--- src/rtl/enid_vram_target_pkg.sv ---
// enid_vram_target_pkg: enid widths, encodings, FSM states and request decode shared by the VRAM target.
package enid_vram_target_pkg;
  localparam int ENID_MODULE_ID_W = 4;
  localparam int ENID_SUB_ID_W = 2;
  localparam int ENID_ADDR_W = 32;
  localparam int ENID_LEN_W = 8;
  localparam logic [1:0] TYPE_MEM = 2'b00;
  localparam logic [1:0] OP_READ = 2'b00;
  localparam logic [1:0] OP_WRITE = 2'b01;
  localparam logic [1:0] ST_OK = 2'b00;
  localparam logic [1:0] ST_DECERR = 2'b01;
  localparam logic [1:0] ST_UNSUP = 2'b10;
  localparam logic [1:0] ST_LENERR = 2'b11;
  localparam logic [2:0] S_IDLE = 3'd0;
  localparam logic [2:0] S_DECODE = 3'd1;
  localparam logic [2:0] S_WDATA = 3'd2;
  localparam logic [2:0] S_WRSP = 3'd3;
  localparam logic [2:0] S_RHDR = 3'd4;
  localparam logic [2:0] S_RDATA = 3'd5;
  typedef struct packed {
    logic [1:0] typ;
    logic [1:0] op;
    logic [ENID_MODULE_ID_W-1:0] dmod;
    logic [ENID_SUB_ID_W-1:0] dsub;
    logic [ENID_ADDR_W-1:0] addr;
    logic [ENID_LEN_W-1:0] len;
  } hdr_t;
  // The end address is formed one bit wider than the address so a request near the top cannot wrap into range.
  function automatic logic [1:0] decode_status(input hdr_t h, input logic [ENID_MODULE_ID_W-1:0] mod,
                                               input logic [ENID_SUB_ID_W-1:0] sub, input logic [ENID_ADDR_W:0] depth);
    logic [ENID_ADDR_W:0] last;
    last = {1'b0, h.addr} + {{(ENID_ADDR_W+1-ENID_LEN_W){1'b0}}, h.len};
    return (h.dmod != mod || h.dsub != sub) ? ST_DECERR :
           (h.typ != TYPE_MEM || h.op > OP_WRITE) ? ST_UNSUP :
           (last >= depth) ? ST_DECERR : ST_OK;
  endfunction
endpackage

--- src/rtl/enid_rd_skid.sv ---
// enid_rd_skid: 2-entry VRAM read-data FIFO with fall-through of the in-flight word; level counts entries plus in-flight reads.
module enid_rd_skid #(
  parameter int DW = 24
) (
  input  logic          clk,
  input  logic          rst,
  input  logic          issue,
  input  logic [DW-1:0] din,
  input  logic          pop,
  output logic          valid,
  output logic [DW-1:0] dout,
  output logic [1:0]    level
);
  logic [DW-1:0] buf_q [2];
  logic [DW-1:0] buf_d [2];
  logic inflight_q, inflight_d, wp_q, wp_d, rp_q, rp_d, push, pop_buf;
  logic [1:0] occ_q, occ_d;
  // When empty the word returning from VRAM is forwarded directly, so a steady stream needs no storage.
  assign pop_buf = pop && occ_q != 2'd0;
  assign push = inflight_q && !(pop && occ_q == 2'd0);
  assign valid = occ_q != 2'd0 || inflight_q;
  assign dout = occ_q != 2'd0 ? buf_q[rp_q] : din;
  assign level = occ_q + {1'b0, inflight_q};
  always_comb begin
    inflight_d = issue;
    occ_d = occ_q + {1'b0, push} - {1'b0, pop_buf};
    wp_d = wp_q ^ push;
    rp_d = rp_q ^ pop_buf;
    buf_d = buf_q;
    if (push) buf_d[wp_q] = din;
  end
  always_ff @(posedge clk or posedge rst) begin
    if (rst) begin
      buf_q <= '{default: '0};
      inflight_q <= 1'b0;
      occ_q <= 2'd0;
      wp_q <= 1'b0;
      rp_q <= 1'b0;
    end else begin
      buf_q <= buf_d;
      inflight_q <= inflight_d;
      occ_q <= occ_d;
      wp_q <= wp_d;
      rp_q <= rp_d;
    end
  end
endmodule

--- src/rtl/enid_vram_target.sv ---
// enid_vram_target: enid endpoint that executes remote word reads/writes on a local single-port VRAM.
module enid_vram_target
  import enid_vram_target_pkg::*;
#(
  parameter logic [ENID_MODULE_ID_W-1:0] MY_MOD = 4'd1,
  parameter logic [ENID_SUB_ID_W-1:0]    MY_SUB = 2'd0,
  parameter int MEM_DATA_W = 24,
  parameter int MEM_ADDR_W = 16,
  parameter int MEM_DEPTH = 65536
) (
  input  logic                        clk,
  input  logic                        rst,
  input  logic                        req_valid,
  output logic                        req_ready,
  input  logic [1:0]                  req_type,
  input  logic [1:0]                  req_mem_op,
  input  logic [ENID_MODULE_ID_W-1:0] req_dest_mod,
  input  logic [ENID_SUB_ID_W-1:0]    req_dest_sub,
  input  logic [ENID_ADDR_W-1:0]      req_addr,
  input  logic [ENID_LEN_W-1:0]       req_len,
  input  logic                        req_wvalid,
  output logic                        req_wready,
  input  logic [31:0]                 req_wdata,
  input  logic                        req_wlast,
  output logic                        rsp_valid,
  input  logic                        rsp_ready,
  output logic [1:0]                  rsp_status,
  output logic [ENID_LEN_W-1:0]       rsp_len,
  output logic                        rsp_rvalid,
  input  logic                        rsp_rready,
  output logic [31:0]                 rsp_rdata,
  output logic                        rsp_rlast,
  output logic                        mem_en,
  output logic                        mem_we,
  output logic [MEM_ADDR_W-1:0]       mem_addr,
  output logic [MEM_DATA_W-1:0]       mem_wdata,
  input  logic [MEM_DATA_W-1:0]       mem_rdata
);
  localparam logic [ENID_ADDR_W:0] DEPTH = (ENID_ADDR_W+1)'(MEM_DEPTH);
  logic [2:0] state_q, state_d;
  hdr_t hdr_q, hdr_d;
  logic [1:0] status_q, status_d;
  logic [ENID_LEN_W-1:0] cnt_q, cnt_d;
  logic [ENID_LEN_W:0] iss_q, iss_d;
  logic sk_valid, wr_beat, wr_fire, wr_end, rd_issue, rd_state, beat_fire, at_len;
  logic [MEM_DATA_W-1:0] sk_dout;
  logic [1:0] sk_level;
  logic unused_wdata;
  assign unused_wdata = ^req_wdata[31:MEM_DATA_W];
  assign at_len = cnt_q == hdr_q.len;
  assign rd_state = state_q == S_RHDR || state_q == S_RDATA;
  assign wr_beat = state_q == S_WDATA && req_wvalid;
  assign wr_fire = wr_beat && status_q == ST_OK;
  assign wr_end = req_wlast || at_len;
  // Prefetch runs from header presentation onward, bounded so the skid can never overflow.
  assign rd_issue = rd_state && status_q == ST_OK && sk_level < 2'd2 && iss_q <= {1'b0, hdr_q.len};
  assign req_ready = state_q == S_IDLE && !rst;
  assign req_wready = state_q == S_WDATA;
  assign rsp_valid = state_q == S_WRSP || state_q == S_RHDR;
  assign rsp_status = rsp_valid ? status_q : ST_OK;
  assign rsp_len = rsp_valid && status_q == ST_OK ? hdr_q.len : '0;
  assign rsp_rvalid = state_q == S_RDATA && sk_valid;
  assign rsp_rdata = rsp_rvalid ? 32'(sk_dout) : 32'd0;
  assign rsp_rlast = rsp_rvalid && at_len;
  assign beat_fire = rsp_rvalid && rsp_rready;
  assign mem_en = wr_fire || rd_issue;
  assign mem_we = wr_fire;
  assign mem_addr = wr_fire ? MEM_ADDR_W'(hdr_q.addr + ENID_ADDR_W'(cnt_q)) :
                    rd_issue ? MEM_ADDR_W'(hdr_q.addr + ENID_ADDR_W'(iss_q)) : '0;
  assign mem_wdata = wr_fire ? req_wdata[MEM_DATA_W-1:0] : '0;
  enid_rd_skid #(.DW(MEM_DATA_W)) u_skid (
    .clk(clk), .rst(rst), .issue(rd_issue), .din(mem_rdata), .pop(beat_fire),
    .valid(sk_valid), .dout(sk_dout), .level(sk_level)
  );
  always_comb begin
    state_d = state_q;
    hdr_d = hdr_q;
    status_d = status_q;
    cnt_d = cnt_q;
    iss_d = iss_q + {{ENID_LEN_W{1'b0}}, rd_issue};
    case (state_q)
      S_IDLE: if (req_valid) begin
        state_d = S_DECODE;
        hdr_d = '{typ: req_type, op: req_mem_op, dmod: req_dest_mod, dsub: req_dest_sub, addr: req_addr, len: req_len};
        cnt_d = '0;
        iss_d = '0;
      end
      S_DECODE: begin
        status_d = decode_status(hdr_q, MY_MOD, MY_SUB, DEPTH);
        state_d = hdr_q.op == OP_WRITE ? S_WDATA : S_RHDR;
      end
      S_WDATA: if (wr_beat) begin
        cnt_d = cnt_q + ENID_LEN_W'(1);
        if (wr_end) begin
          state_d = S_WRSP;
          if (status_q == ST_OK && req_wlast != at_len) status_d = ST_LENERR;
        end
      end
      S_WRSP: if (rsp_ready) state_d = S_IDLE;
      S_RHDR: if (rsp_ready) state_d = status_q == ST_OK ? S_RDATA : S_IDLE;
      S_RDATA: if (beat_fire) begin
        cnt_d = cnt_q + ENID_LEN_W'(1);
        if (rsp_rlast) state_d = S_IDLE;
      end
      default: state_d = S_IDLE;
    endcase
  end
  always_ff @(posedge clk or posedge rst) begin
    if (rst) begin
      state_q <= S_IDLE;
      hdr_q <= '0;
      status_q <= ST_OK;
      cnt_q <= '0;
      iss_q <= '0;
    end else begin
      state_q <= state_d;
      hdr_q <= hdr_d;
      status_q <= status_d;
      cnt_q <= cnt_d;
      iss_q <= iss_d;
    end
  end
endmodule
--- config.mk ---
export PLATFORM = ihp-sg13g2
export DESIGN_NAME = enid_vram_target
export DESIGN_NICKNAME = d
export VERILOG_FILES = /design/src/rtl/enid_vram_target_pkg.sv /design/src/rtl/enid_rd_skid.sv /design/src/rtl/enid_vram_target.sv
export SDC_FILE = /design/constraint.sdc
export NUM_CORES = 1
export LEC_CHECK = 0
export ABC_AREA = 1
export BUFFER_PORTS_ARGS = -buffer_cell sg13g2_buf_2
export CAP_MARGIN = 5
export CORE_AREA = 18 18 197 200
export DETAILED_ROUTE_END_ITERATION = 10
export DIE_AREA = 0 0 215 218
export GPL_ROUTABILITY_DRIVEN = 0
export MAX_ROUTING_LAYER = Metal4
export PLACE_DENSITY = 0.7
export SLEW_MARGIN = 5
export SYNTH_ARGS = -nofsm -noshare
export SYNTH_HDL_FRONTEND = slang
export SYNTH_SLANG_ARGS = --single-unit
--- constraint.sdc ---
create_clock -name clk -period 5.25 [get_ports clk]
set_input_delay 0 -clock clk [delete_from_list [all_inputs] [get_ports clk]]
set_output_delay 0 -clock clk [all_outputs]
set_load 0.02 [all_outputs]
==> impl_metrics.toml, run 1 <==
[clock_network]
cts_tree = "done"
root_buffer = "buf_8"
numClockSinks = 125
clockBufferDepth = 3
htree_num_levels = 5
cts_inserted_buffers = 49
cts.clk_slew.worst_paths_ns = 0.02
insertion_delay_ns = 0.37
postCtsSetupRepairBufs = 0

[timing]
clock_skew_ns = 0.00618
whs_ns = 0.0498
drv_fanout = 1
fin_setup_tns_ns = 0
relSlewSlack_pct = 85.0
rsz0062_at_grt = "no"
min_period_ns = 2.18
setup_viol = 0
max_freq_mhz = 459
finalHoldViolations = 0
finalCritPeriodShare_pct = 41.5
worstMarginPinSlew_ns = 0.377
slew_viol_final = 0

[die]
initial_core_util_pct = 43.7
row_count = 47
core_area_sq_um = 31700
die_area_sq_um = 46900
dieHeight_microns = 218
io_pins = 202
die_width_microns = 215
n_tap_cell = 0

[synth]
synthTopCellsByArea = "dfrbpq_1, nand2_1, o21ai_1"
yosysWarnings = 1
synthFlopType = "dfrbpq_1"
yosys.area.top_type = "dfrbpq_1"
synth_area_per_cell_sq_um = 13.2
netlist.area_leader.share_pct = 44.2
synth_cells = 1049
synthesis.area_sq_um = 13900
synth-seq-cells = 125
synth.most_common_cell = "nand2_1"
seq_area_frac_synth_pct = 44.2
synth_common_cells = "nand2_1, o21ai_1, dfrbpq_1"
ys_types = 32

[global_routing]
antenna_found_initial = 0
grt.total_usage_pct = 11.9
grt-ovfl-total = 0
grt_first_pass_wirelength_microns = 47800
grt_pass1_vias = 7498
grt_max_degree = 17

[routing]
avgViaCountPerCell = 5.41
vias = 7475
drt-initial-drc-count = 293
ant_nets = 0
wirelength_microns = 30700
drc = 0
drt-metal2-wl_microns = 17000
dr_wl_metal4_microns = 567
routedWlPerCell_microns = 22.2
first_pass_iters = 4
routed-wl-metal3_microns = 13200

[finish]
n_antenna_cell = 0
multi_input_area_sq_um = 6510
final.fill_count = 1694
regArea_sq_um = 6120
fin_nets = 1494
area_growth_syn_to_layout_pct = 32.4
final_layout_size_suffix_gt1_share_pct = 18.5

[pwr]
comb_power_share_pct = 29.1
intPower_mw = 3.33
pwr-share-seq_pct = 43.9
p_clk_share_pct = 27.1
ir_drop_mv = 3.38
leakage_nw = 980
p_sw_share_pct = 28.7
powerDensity_nw_per_um2 = 255
p_sw_mw = 1.34

[setup_path]
path_delay_family = "simple AND/OR/NAND/NOR gates"
worstPathMaxFanout = 8
cp-end-kind = "output pin"
critPathLaunchType = "flip-flop"
critPathMaxStageDelay_ns = 0.25
arrival_ns = 2.18
crit_buf_inv = 1
cp_slowest_cell = "dfrbpq_1"
cp.required_ns = 5.25
critical_path_class = "reg2out"
crit_chain = "xnor2_1, nor2_2, o21ai_1, nand3_1, nand3_1, nand2_2, o21ai_1, nand2_2, nand3_1, nand2_2, nand2_1, nand2_1, o21ai_1, buf_2"

[placement]
dpl.hpwl_microns = 23600
portBuffers = 185

[hold_path]
hold_path.class = "in2reg"

[job]
cap_violations = 0

[run_status]
violations = "max-fanout violations"
status = "finished, violations left"
## cell usage in the layout (no fill, tap or decap), drive strengths merged, types with 27 or more instances in the layout
cell,Yosys,final
dlygate4sd3,0,78
nor2,105,105
nand3,35,35
nand2b,30,30
nor3,43,43
inv,122,125
dfrbpq,125,125
nand2,223,223
o21ai,154,154
a21oi,27,27
nor2b,34,34
buf,62,307
## final timing paths
path / cells past startpoint / endpoint / slack [ns] / from
max: 14 / mem_addr[8] / 3.07 / cnt_q[1]
min reg2reg: 2 / u_skid.buf_q[20] / 0.28 / u_skid.buf_q[20]
max in group asynchronous: 7 / hdr_q[4] / 3.88 / rst
min in group asynchronous: 3 / hdr_q[23] / 0.36 / rst
min: 5 / status_q[1] / 0.05 / req_wlast
max reg2reg: 16 / u_skid.buf_q[9] / 3.24 / state_q[2]
## worst reg2reg max path: cells and delay by family, from the launching register on
family / cells / stage delay (ns)
and+or+nand+nor: 6 / 0.60
DFF: 1 / 0.19
buffers and inverters: 8 / 0.93
AOI/OAI and AO/OA: 2 / 0.17
## per-stage QoR
| step | power, mW | instances | setup slack [ns] | cell area, sq um | util (%) |
|---|---|---|---|---|---|
| 2_1_floorplan | 3.04 | 1056 | 2.90 | 13900 | - |
| 3_3_place_gp | 3.34 | 1252 | 3.31 | 15600 | 49.1 |
| 3_5_place_dp | 3.37 | 1252 | 3.26 | 15600 | 49.1 |
| 4_1_cts | 4.69 | 1382 | 3.03 | 18400 | 57.9 |
| 5_1_grt | 4.95 | 1382 | 2.81 | 18400 | 57.9 |
| 6_report | 4.68 | 1382 | 3.07 | 18400 | 57.9 |
## what timing repair did
item	in CTS	in global routing
setup endpoints to repair	0	0
resized for setup	0	0
hold endpoints to repair	105	0
hold buffers	78	0
## layout make-up
| type | count | area share, % |
|---|---|---|
| clock buffer | 49 | 8.19 |
| clock inverter | 3 | 0.0890 |
| inverter | 122 | 3.62 |
| multi-input combinational | 739 | 35.5 |
| sequential | 125 | 33.4 |
| tie | 8 | 0.316 |
| timing repair buffer | 336 | 19.0 |
## kinds of logic after synthesis
family	after synthesis	synth area share [%]
AND/OR/NAND/NOR	510	29.9
AO/OA/AOI/OAI	191	12.7
XOR/XNOR	26	2.72
buffers and inverters	184	8.85
multiplexers	12	1.57
other	1	0.0523
flip-flops	125	44.2
## routing by layer
layer | global-route usage, % | part of all wire, %
Metal4 | 0 | 1.8
Metal2 | 21.4 | 55
Metal5 | - | 0
Metal3 | 13.7 | 43
## power by group through the flow
stage	registers (mW)	clock network, mW	logic (mW)
4_1_cts	2.05	1.28	1.36
3_5_place_dp	2.06	0	1.31
5_1_grt	2.09	1.33	1.53
6_report	2.05	1.27	1.36
3_3_place_gp	2.05	0	1.29
2_1_floorplan	1.98	0	1.06
## state kept, by name, indices dropped and copies added, names as in the netlist
register           flops
u_skid.buf_q          48
u_skid.wp_q            1
u_skid.inflight_q      1
cnt_q                  8
hdr_q                 50
state_q                3
u_skid.rp_q            1
status_q               2
u_skid.occ_q           2
iss_q                  9
(Power assumes the default switching activity.)
==> inputs of run 2 (changes only) <==
--- a/config.mk
+++ b/config.mk
@@ -5,15 +5,15 @@
 export SDC_FILE = /design/constraint.sdc
 export NUM_CORES = 1
 export LEC_CHECK = 0
-export ABC_AREA = 1
+export ABC_AREA = 0
 export BUFFER_PORTS_ARGS = -buffer_cell sg13g2_buf_2
 export CAP_MARGIN = 5
-export CORE_AREA = 18 18 197 200
+export CORE_AREA = 18 18 201 204
 export DETAILED_ROUTE_END_ITERATION = 10
-export DIE_AREA = 0 0 215 218
+export DIE_AREA = 0 0 219 222
 export GPL_ROUTABILITY_DRIVEN = 0
 export MAX_ROUTING_LAYER = Metal4
-export PLACE_DENSITY = 0.7
+export PLACE_DENSITY = 0.72
 export SLEW_MARGIN = 5
 export SYNTH_ARGS = -nofsm -noshare
 export SYNTH_HDL_FRONTEND = slang
==> constraint.sdc (replaced) <==
create_clock -name clk -period 1.9 [get_ports clk]
set_input_delay 0 -clock clk [delete_from_list [all_inputs] [get_ports clk]]
set_output_delay 0 -clock clk [all_outputs]
set_load 0.02 [all_outputs]
==> impl_metrics.toml, run 2 <==
[run_status]
status = "finished, violations left"
violations = "max-fanout violations, negative setup slack"

[global_routing]
metal4_usage_pct = 0.267
grt_first_pass_wirelength_microns = 52200
grt.total_usage_pct = 12.8
gr-usage-metal2_pct = 23.8
top_usage_layer = "Metal2"
antenna_found_initial = 0
metal3_usage_pct = 14.0
grt_max_degree = 17
grt_pass1_vias = 7509
grt-ovfl-total = 0

[die]
initial_core_util_pct = 43.7
row_count = 48
dieHeight_microns = 222
io_pins = 202
core_area_sq_um = 33100
die_area_sq_um = 48600
n_tap_cell = 0
die_width_microns = 219

[setup_path]
critPathMaxStageDelay_ns = 0.23
path_delay_family = "simple AND/OR/NAND/NOR gates"
cp_common_cell = "nand4_1"
crit_chain = "buf_2, a21oi_2, nand3b_1, nand4_1, nand4_1, nand4_1, buf_1, nand3_1, a22oi_1, a21o_1, o21ai_1, buf_2"
critPathLaunchType = "flip-flop"
arrival_ns = 2.00
cp_slowest_cell = "nand4_1"
rr_worst_depth = 11
worstPathMaxFanout = 3
critical_path_class = "reg2out"
crit_cells = 12
startpoint = "hdr_q[8]"
r2r_end = "status_q[0]"
cp-endpoint = "mem_addr[13]"
regToRegSetupSlack_ns = 0.13
cp-end-kind = "output pin"
regToRegStartpoint = "hdr_q[8]"
cp.required_ns = 1.90
crit_buf_inv = 3

[hold_path]
hold_path.class = "in2reg"
holdPathStages = 3

[synth]
synthTopCellsByArea = "dfrbpq_1, mux2_1, nand2_1"
synth-compound-area-share_pct = 11.1
synthMuxAreaShare_pct = 13.9
synth_common_cells = "dfrbpq_1, mux2_1, nand2_1"
synth.most_common_cell = "dfrbpq_1"
yosysWarnings = 1
synth_area_per_cell_sq_um = 16.4
synthFlopType = "dfrbpq_1"
ys_types = 43
synthesis.area_sq_um = 14400
synth_comb_area_leader = "simple AND/OR/NAND/NOR gates"
synth-seq-cells = 125
synth_cells = 883
yosys.area_share.simple_pct = 18.5
synthXorXnorAreaFrac_pct = 4.82
netlist.area_leader.share_pct = 42.4
seq_area_frac_synth_pct = 42.4
yosys.area.top_type = "dfrbpq_1"

[clock_network]
cts_tree = "done"
clockBufferDepth = 3
numClockSinks = 125
htree_num_levels = 5
insertion_delay_ns = 0.37
root_buffer = "buf_8"
cts.clk_slew.worst_paths_ns = 0.02
cts_inserted_buffers = 49

[pwr]
pwr-share-seq_pct = 44.5
p_clk_share_pct = 29.1
p_sw_share_pct = 25.9
comb_power_share_pct = 26.5
p_sw_mw = 3.12
ir_drop_mv = 17.9
p_total_mw = 12.1
leakage_nw = 1040
intPower_mw = 8.93
powerDensity_nw_per_um2 = 627

[timing]
max_freq_mhz = 500
slew_viol_final = 0
relSlewSlack_pct = 84.5
finalHoldViolations = 0
fin_setup_tns_ns = -0.526
drv_fanout = 1
setup_viol = 8
rsz0062_at_grt = "yes"
worstMarginPinSlew_ns = 0.389
finalCritPeriodShare_pct = 105
min_period_ns = 2.00
final.setup.worst_slack_ns = -0.101
clock_skew_ns = 0.00645
whs_ns = 0.0316

[placement]
portBuffers = 185
place_area_sq_um = 15800
dpl.hpwl_microns = 24100

[finish]
largest_register_ffs = 50
regMostFlops = "hdr_q"
fin_nets = 1375
reg.largest.list = "hdr_q x50, u_skid.buf_q x48, iss_q x9"
utilization_pct = 58.1
regArea_sq_um = 6150
layout_commonest_cell = "buf_2"
multi_input_area_sq_um = 7110
layout_common_cells = "buf_2, buf_1, mux2_1, dfrbpq_1, nand2_1"
final_layout_size_suffix_gt1_share_pct = 25.4
postLayoutCellArea_sq_um = 19200
area_growth_syn_to_layout_pct = 33.0
final.fill_count = 1679
n_antenna_cell = 0

[routing]
wirelength_microns = 34200
drt-initial-drc-count = 498
ant_nets = 0
routedWlPerCell_microns = 27.1
drc = 0
first_pass_iters = 4
avgViaCountPerCell = 5.92
vias = 7472

[job]
cap_violations = 0
[run 2: cell families after synthesis]
kind of cell | count (synthesis)
mux | 111
xor+xnor | 48
flops | 125
other cells | 1
buf+inv | 123
compound gates | 166
simple gates | 309
[run 2: worst min path at each step]
stage / from / endpoint
floorplan: req_wdata[0] / mem_wdata[0]
global placement: req_addr[13] / hdr_q[21]
detailed placement: req_addr[11] / hdr_q[19]
CTS: rsp_ready / state_q[0]
global route: req_valid / hdr_q[39]
finish: req_valid / hdr_q[7]
[run 2: layer usage]
layer   vias up  part of all wire [%]  routed length (microns)
Metal5        -                     0                        0
Metal4        0                   3.7                     1260
Metal3      215                    43                    14600
Metal2     3407                    54                    18300
Metal1     3850                     -                        -
[run 2: tightest hold or removal path, cell delays in order]
cell,delay (ns)
buf_2,0.07
nand2_1,0.13
mux2_1,0.13
[run 2: layout make-up]
class | instances | area share, %
flip-flops and latches | 125 | 32.0
inverters | 32 | 1.06
clock inverters | 3 | 0.0850
multi-input cells | 634 | 37.0
repair buffers | 412 | 21.7
tie cells | 8 | 0.302
clock buffers | 49 | 7.83
[run 2: metrics by stage]
stage	setup slack (ns)	cells
after floorplan	0.352	890
after detailed placement	0.0434	1079
after global placement	0.0155	1079
final	-0.101	1263
after CTS	-0.0254	1236
after global routing	-0.223	1263
[run 2: what timing repair did]
item                                   4_1_cts  5_1_grt
gates resized for setup                     24       39
setup endpoints to repair                   31       35
hold buffers                                76        0
pin swaps                                   19       32
endpoints found under the hold margin      103        0
setup buffers                               31       27
[run 2: power groups by stage]
stage	clock [mW]	sequential [mW]	combinational, mW
after CTS	3.55	5.34	3.02
after global routing	3.68	5.44	3.49
final	3.50	5.36	3.19
after global placement	0	5.32	2.76
after floorplan	0	5.05	2.62
after detailed placement	0	5.34	2.82
==> inputs of run 3 (changes only) <==
--- a/config.mk
+++ b/config.mk
@@ -8,12 +8,13 @@
 export ABC_AREA = 0
 export BUFFER_PORTS_ARGS = -buffer_cell sg13g2_buf_2
 export CAP_MARGIN = 5
-export CORE_AREA = 18 18 201 204
+export CELL_PAD_IN_SITES_DETAIL_PLACEMENT = 1
+export CELL_PAD_IN_SITES_GLOBAL_PLACEMENT = 1
+export CORE_AREA = 18 18 210 213
 export DETAILED_ROUTE_END_ITERATION = 10
-export DIE_AREA = 0 0 219 222
+export DIE_AREA = 0 0 228 231
 export GPL_ROUTABILITY_DRIVEN = 0
-export MAX_ROUTING_LAYER = Metal4
-export PLACE_DENSITY = 0.72
+export PLACE_DENSITY = 0.81
 export SLEW_MARGIN = 5
 export SYNTH_ARGS = -nofsm -noshare
 export SYNTH_HDL_FRONTEND = slang
==> impl_metrics.toml, run 3 (synthesis gave the netlist of run 2 again) <==
[setup_path]
regToRegStartpoint = "hdr_q[11]"
regToRegSetupSlack_ns = 0.12
cp-end-kind = "output pin"
cp.required_ns = 1.90
critPathLaunchType = "flip-flop"
rr_worst_depth = 13
r2r_end = "status_q[0]"
worstPathMaxFanout = 3
arrival_ns = 2.09
critical_path_class = "reg2out"

[hold_path]
min-delay-start = "req_valid"
holdPathStages = 3
hold_path.class = "in2reg"
holdPathEnd = "hdr_q[42]"

[global_routing]
grt.total_usage_pct = 9.38
grt-ovfl-total = 0
grt_max_degree = 17
antenna_found_initial = 0
grt_first_pass_wirelength_microns = 57900
grt_pass1_vias = 8081

[finish]
final_layout_size_suffix_gt1_share_pct = 26.3
largest_register_ffs = 50
utilization_pct = 52.6
postLayoutCellArea_sq_um = 19400
reg.largest.list = "hdr_q x50, u_skid.buf_q x48, iss_q x9"
layout_commonest_cell = "buf_2"
area_growth_syn_to_layout_pct = 34.5
fin_nets = 1388
n_antenna_cell = 0
regMostFlops = "hdr_q"
layout_common_cells = "buf_2, buf_1, mux2_1, dfrbpq_1, nand2_1"

[clock_network]
cts_tree = "done"
htree_num_levels = 5
cts.clk_slew.worst_paths_ns = 0.02
numClockSinks = 125
cts_inserted_buffers = 49
insertion_delay_ns = 0.37
root_buffer = "buf_8"
clockBufferDepth = 3

[pwr]
leakage_nw = 1120
comb_power_share_pct = 27.3
intPower_mw = 9.01
p_sw_share_pct = 26.5
p_sw_mw = 3.25
p_total_mw = 12.3
ir_drop_mv = 10.6
p_clk_share_pct = 28.6
pwr-share-seq_pct = 44.0
powerDensity_nw_per_um2 = 631

[timing]
finalHoldViolations = 0
clock_skew_ns = 0.0201
slew_viol_final = 0
finalCritPeriodShare_pct = 110
relSlewSlack_pct = 82.7
drv_fanout = 1
final.setup.worst_slack_ns = -0.190
rsz0062_at_grt = "yes"
setup_viol = 12
whs_ns = 0.0617
min_period_ns = 2.09
worstMarginPinSlew_ns = 0.434
max_freq_mhz = 478

[routing]
wirelength_microns = 39400
drt-initial-drc-count = 380
routedWlPerCell_microns = 30.9
vias = 7725
avgViaCountPerCell = 6.05
drc = 0
first_pass_iters = 4
ant_nets = 0

[placement]
portBuffers = 185
dpl.hpwl_microns = 26500
place_area_sq_um = 15800

[die]
io_pins = 202
die_width_microns = 228
core_area_sq_um = 36900
initial_core_util_pct = 39.1
dieHeight_microns = 231
row_count = 51
die_area_sq_um = 52700
n_tap_cell = 0

[job]
cap_violations = 0

[run_status]
status = "finished, violations left"
violations = "max-fanout violations, negative setup slack"
## run 3: worst max-delay path by stage
| stage | depth (start not counted) | to | startpoint | slack, ns |
|---|---|---|---|---|
| after global routing | 14 | mem_addr[5] | iss_q[0] | -0.34 |
| after CTS | 12 | mem_addr[14] | hdr_q[8] | -0.05 |
| after global placement | 11 | iss_q[7] | status_q[1] | 0.16 |
| after floorplan | 11 | iss_q[7] | state_q[1] | 0.35 |
| after detailed placement | 12 | iss_q[4] | status_q[1] | 0.07 |
| final | 14 | mem_addr[5] | iss_q[0] | -0.19 |
## run 3: timing repair
item	in CTS	in global routing
setup buffers	43	31
endpoints found under the setup margin	40	59
hold endpoints to repair	104	1
pin swaps	21	40
gates resized for setup	35	42
hold buffers	76	1
## run 3: metal layers
metal	track usage [%]	up-vias	wire, microns
Metal1	-	3873	-
Metal2	23.8	3606	21800
Metal4	0.440	5	1720
Metal3	14.3	241	15800
Metal5	0	-	26
## run 3: power groups by stage
stage	registers [mW]	logic [mW]	clock network [mW]
2_1_floorplan	5.05	2.62	0
3_3_place_gp	5.36	2.75	0
3_5_place_dp	5.40	2.84	0
4_1_cts	5.39	3.11	3.54
5_1_grt	5.49	3.66	3.69
6_report	5.40	3.35	3.51
## run 3: per-stage QoR
stage / worst slack, ns / instances / TNS (ns)
after floorplan: 0.352 / 890 / 0
after global placement: 0.158 / 1079 / 0
after detailed placement: 0.0721 / 1079 / 0
after CTS: -0.0513 / 1250 / -0.189
after global routing: -0.344 / 1276 / -3.71
final: -0.190 / 1276 / -1.60
## run 3: final cells by class
class | instances | area (sq um)
inverter | 32 | 203
multi-input combinational | 634 | 7090
tie | 8 | 58.1
fill | 2468 | 17500
clock inverter | 3 | 16.3
clock buffer | 49 | 1500
timing repair buffer | 425 | 4390
sequential | 125 | 6160
## run 3: worst max-delay path, stage by stage (launching register included)
cell and delay (ns):
dfrbpq_2 0.20, buf_2 0.09, a21o_1 0.12, a22oi_1 0.17, buf_1 0.13, buf_1 0.08, buf_1 0.08, nand2_2 0.06
o21ai_1 0.22, inv_1 0.10, a21oi_2 0.08, nor2_1 0.06, o21ai_1 0.11, o21ai_1 0.10, buf_2 0.13
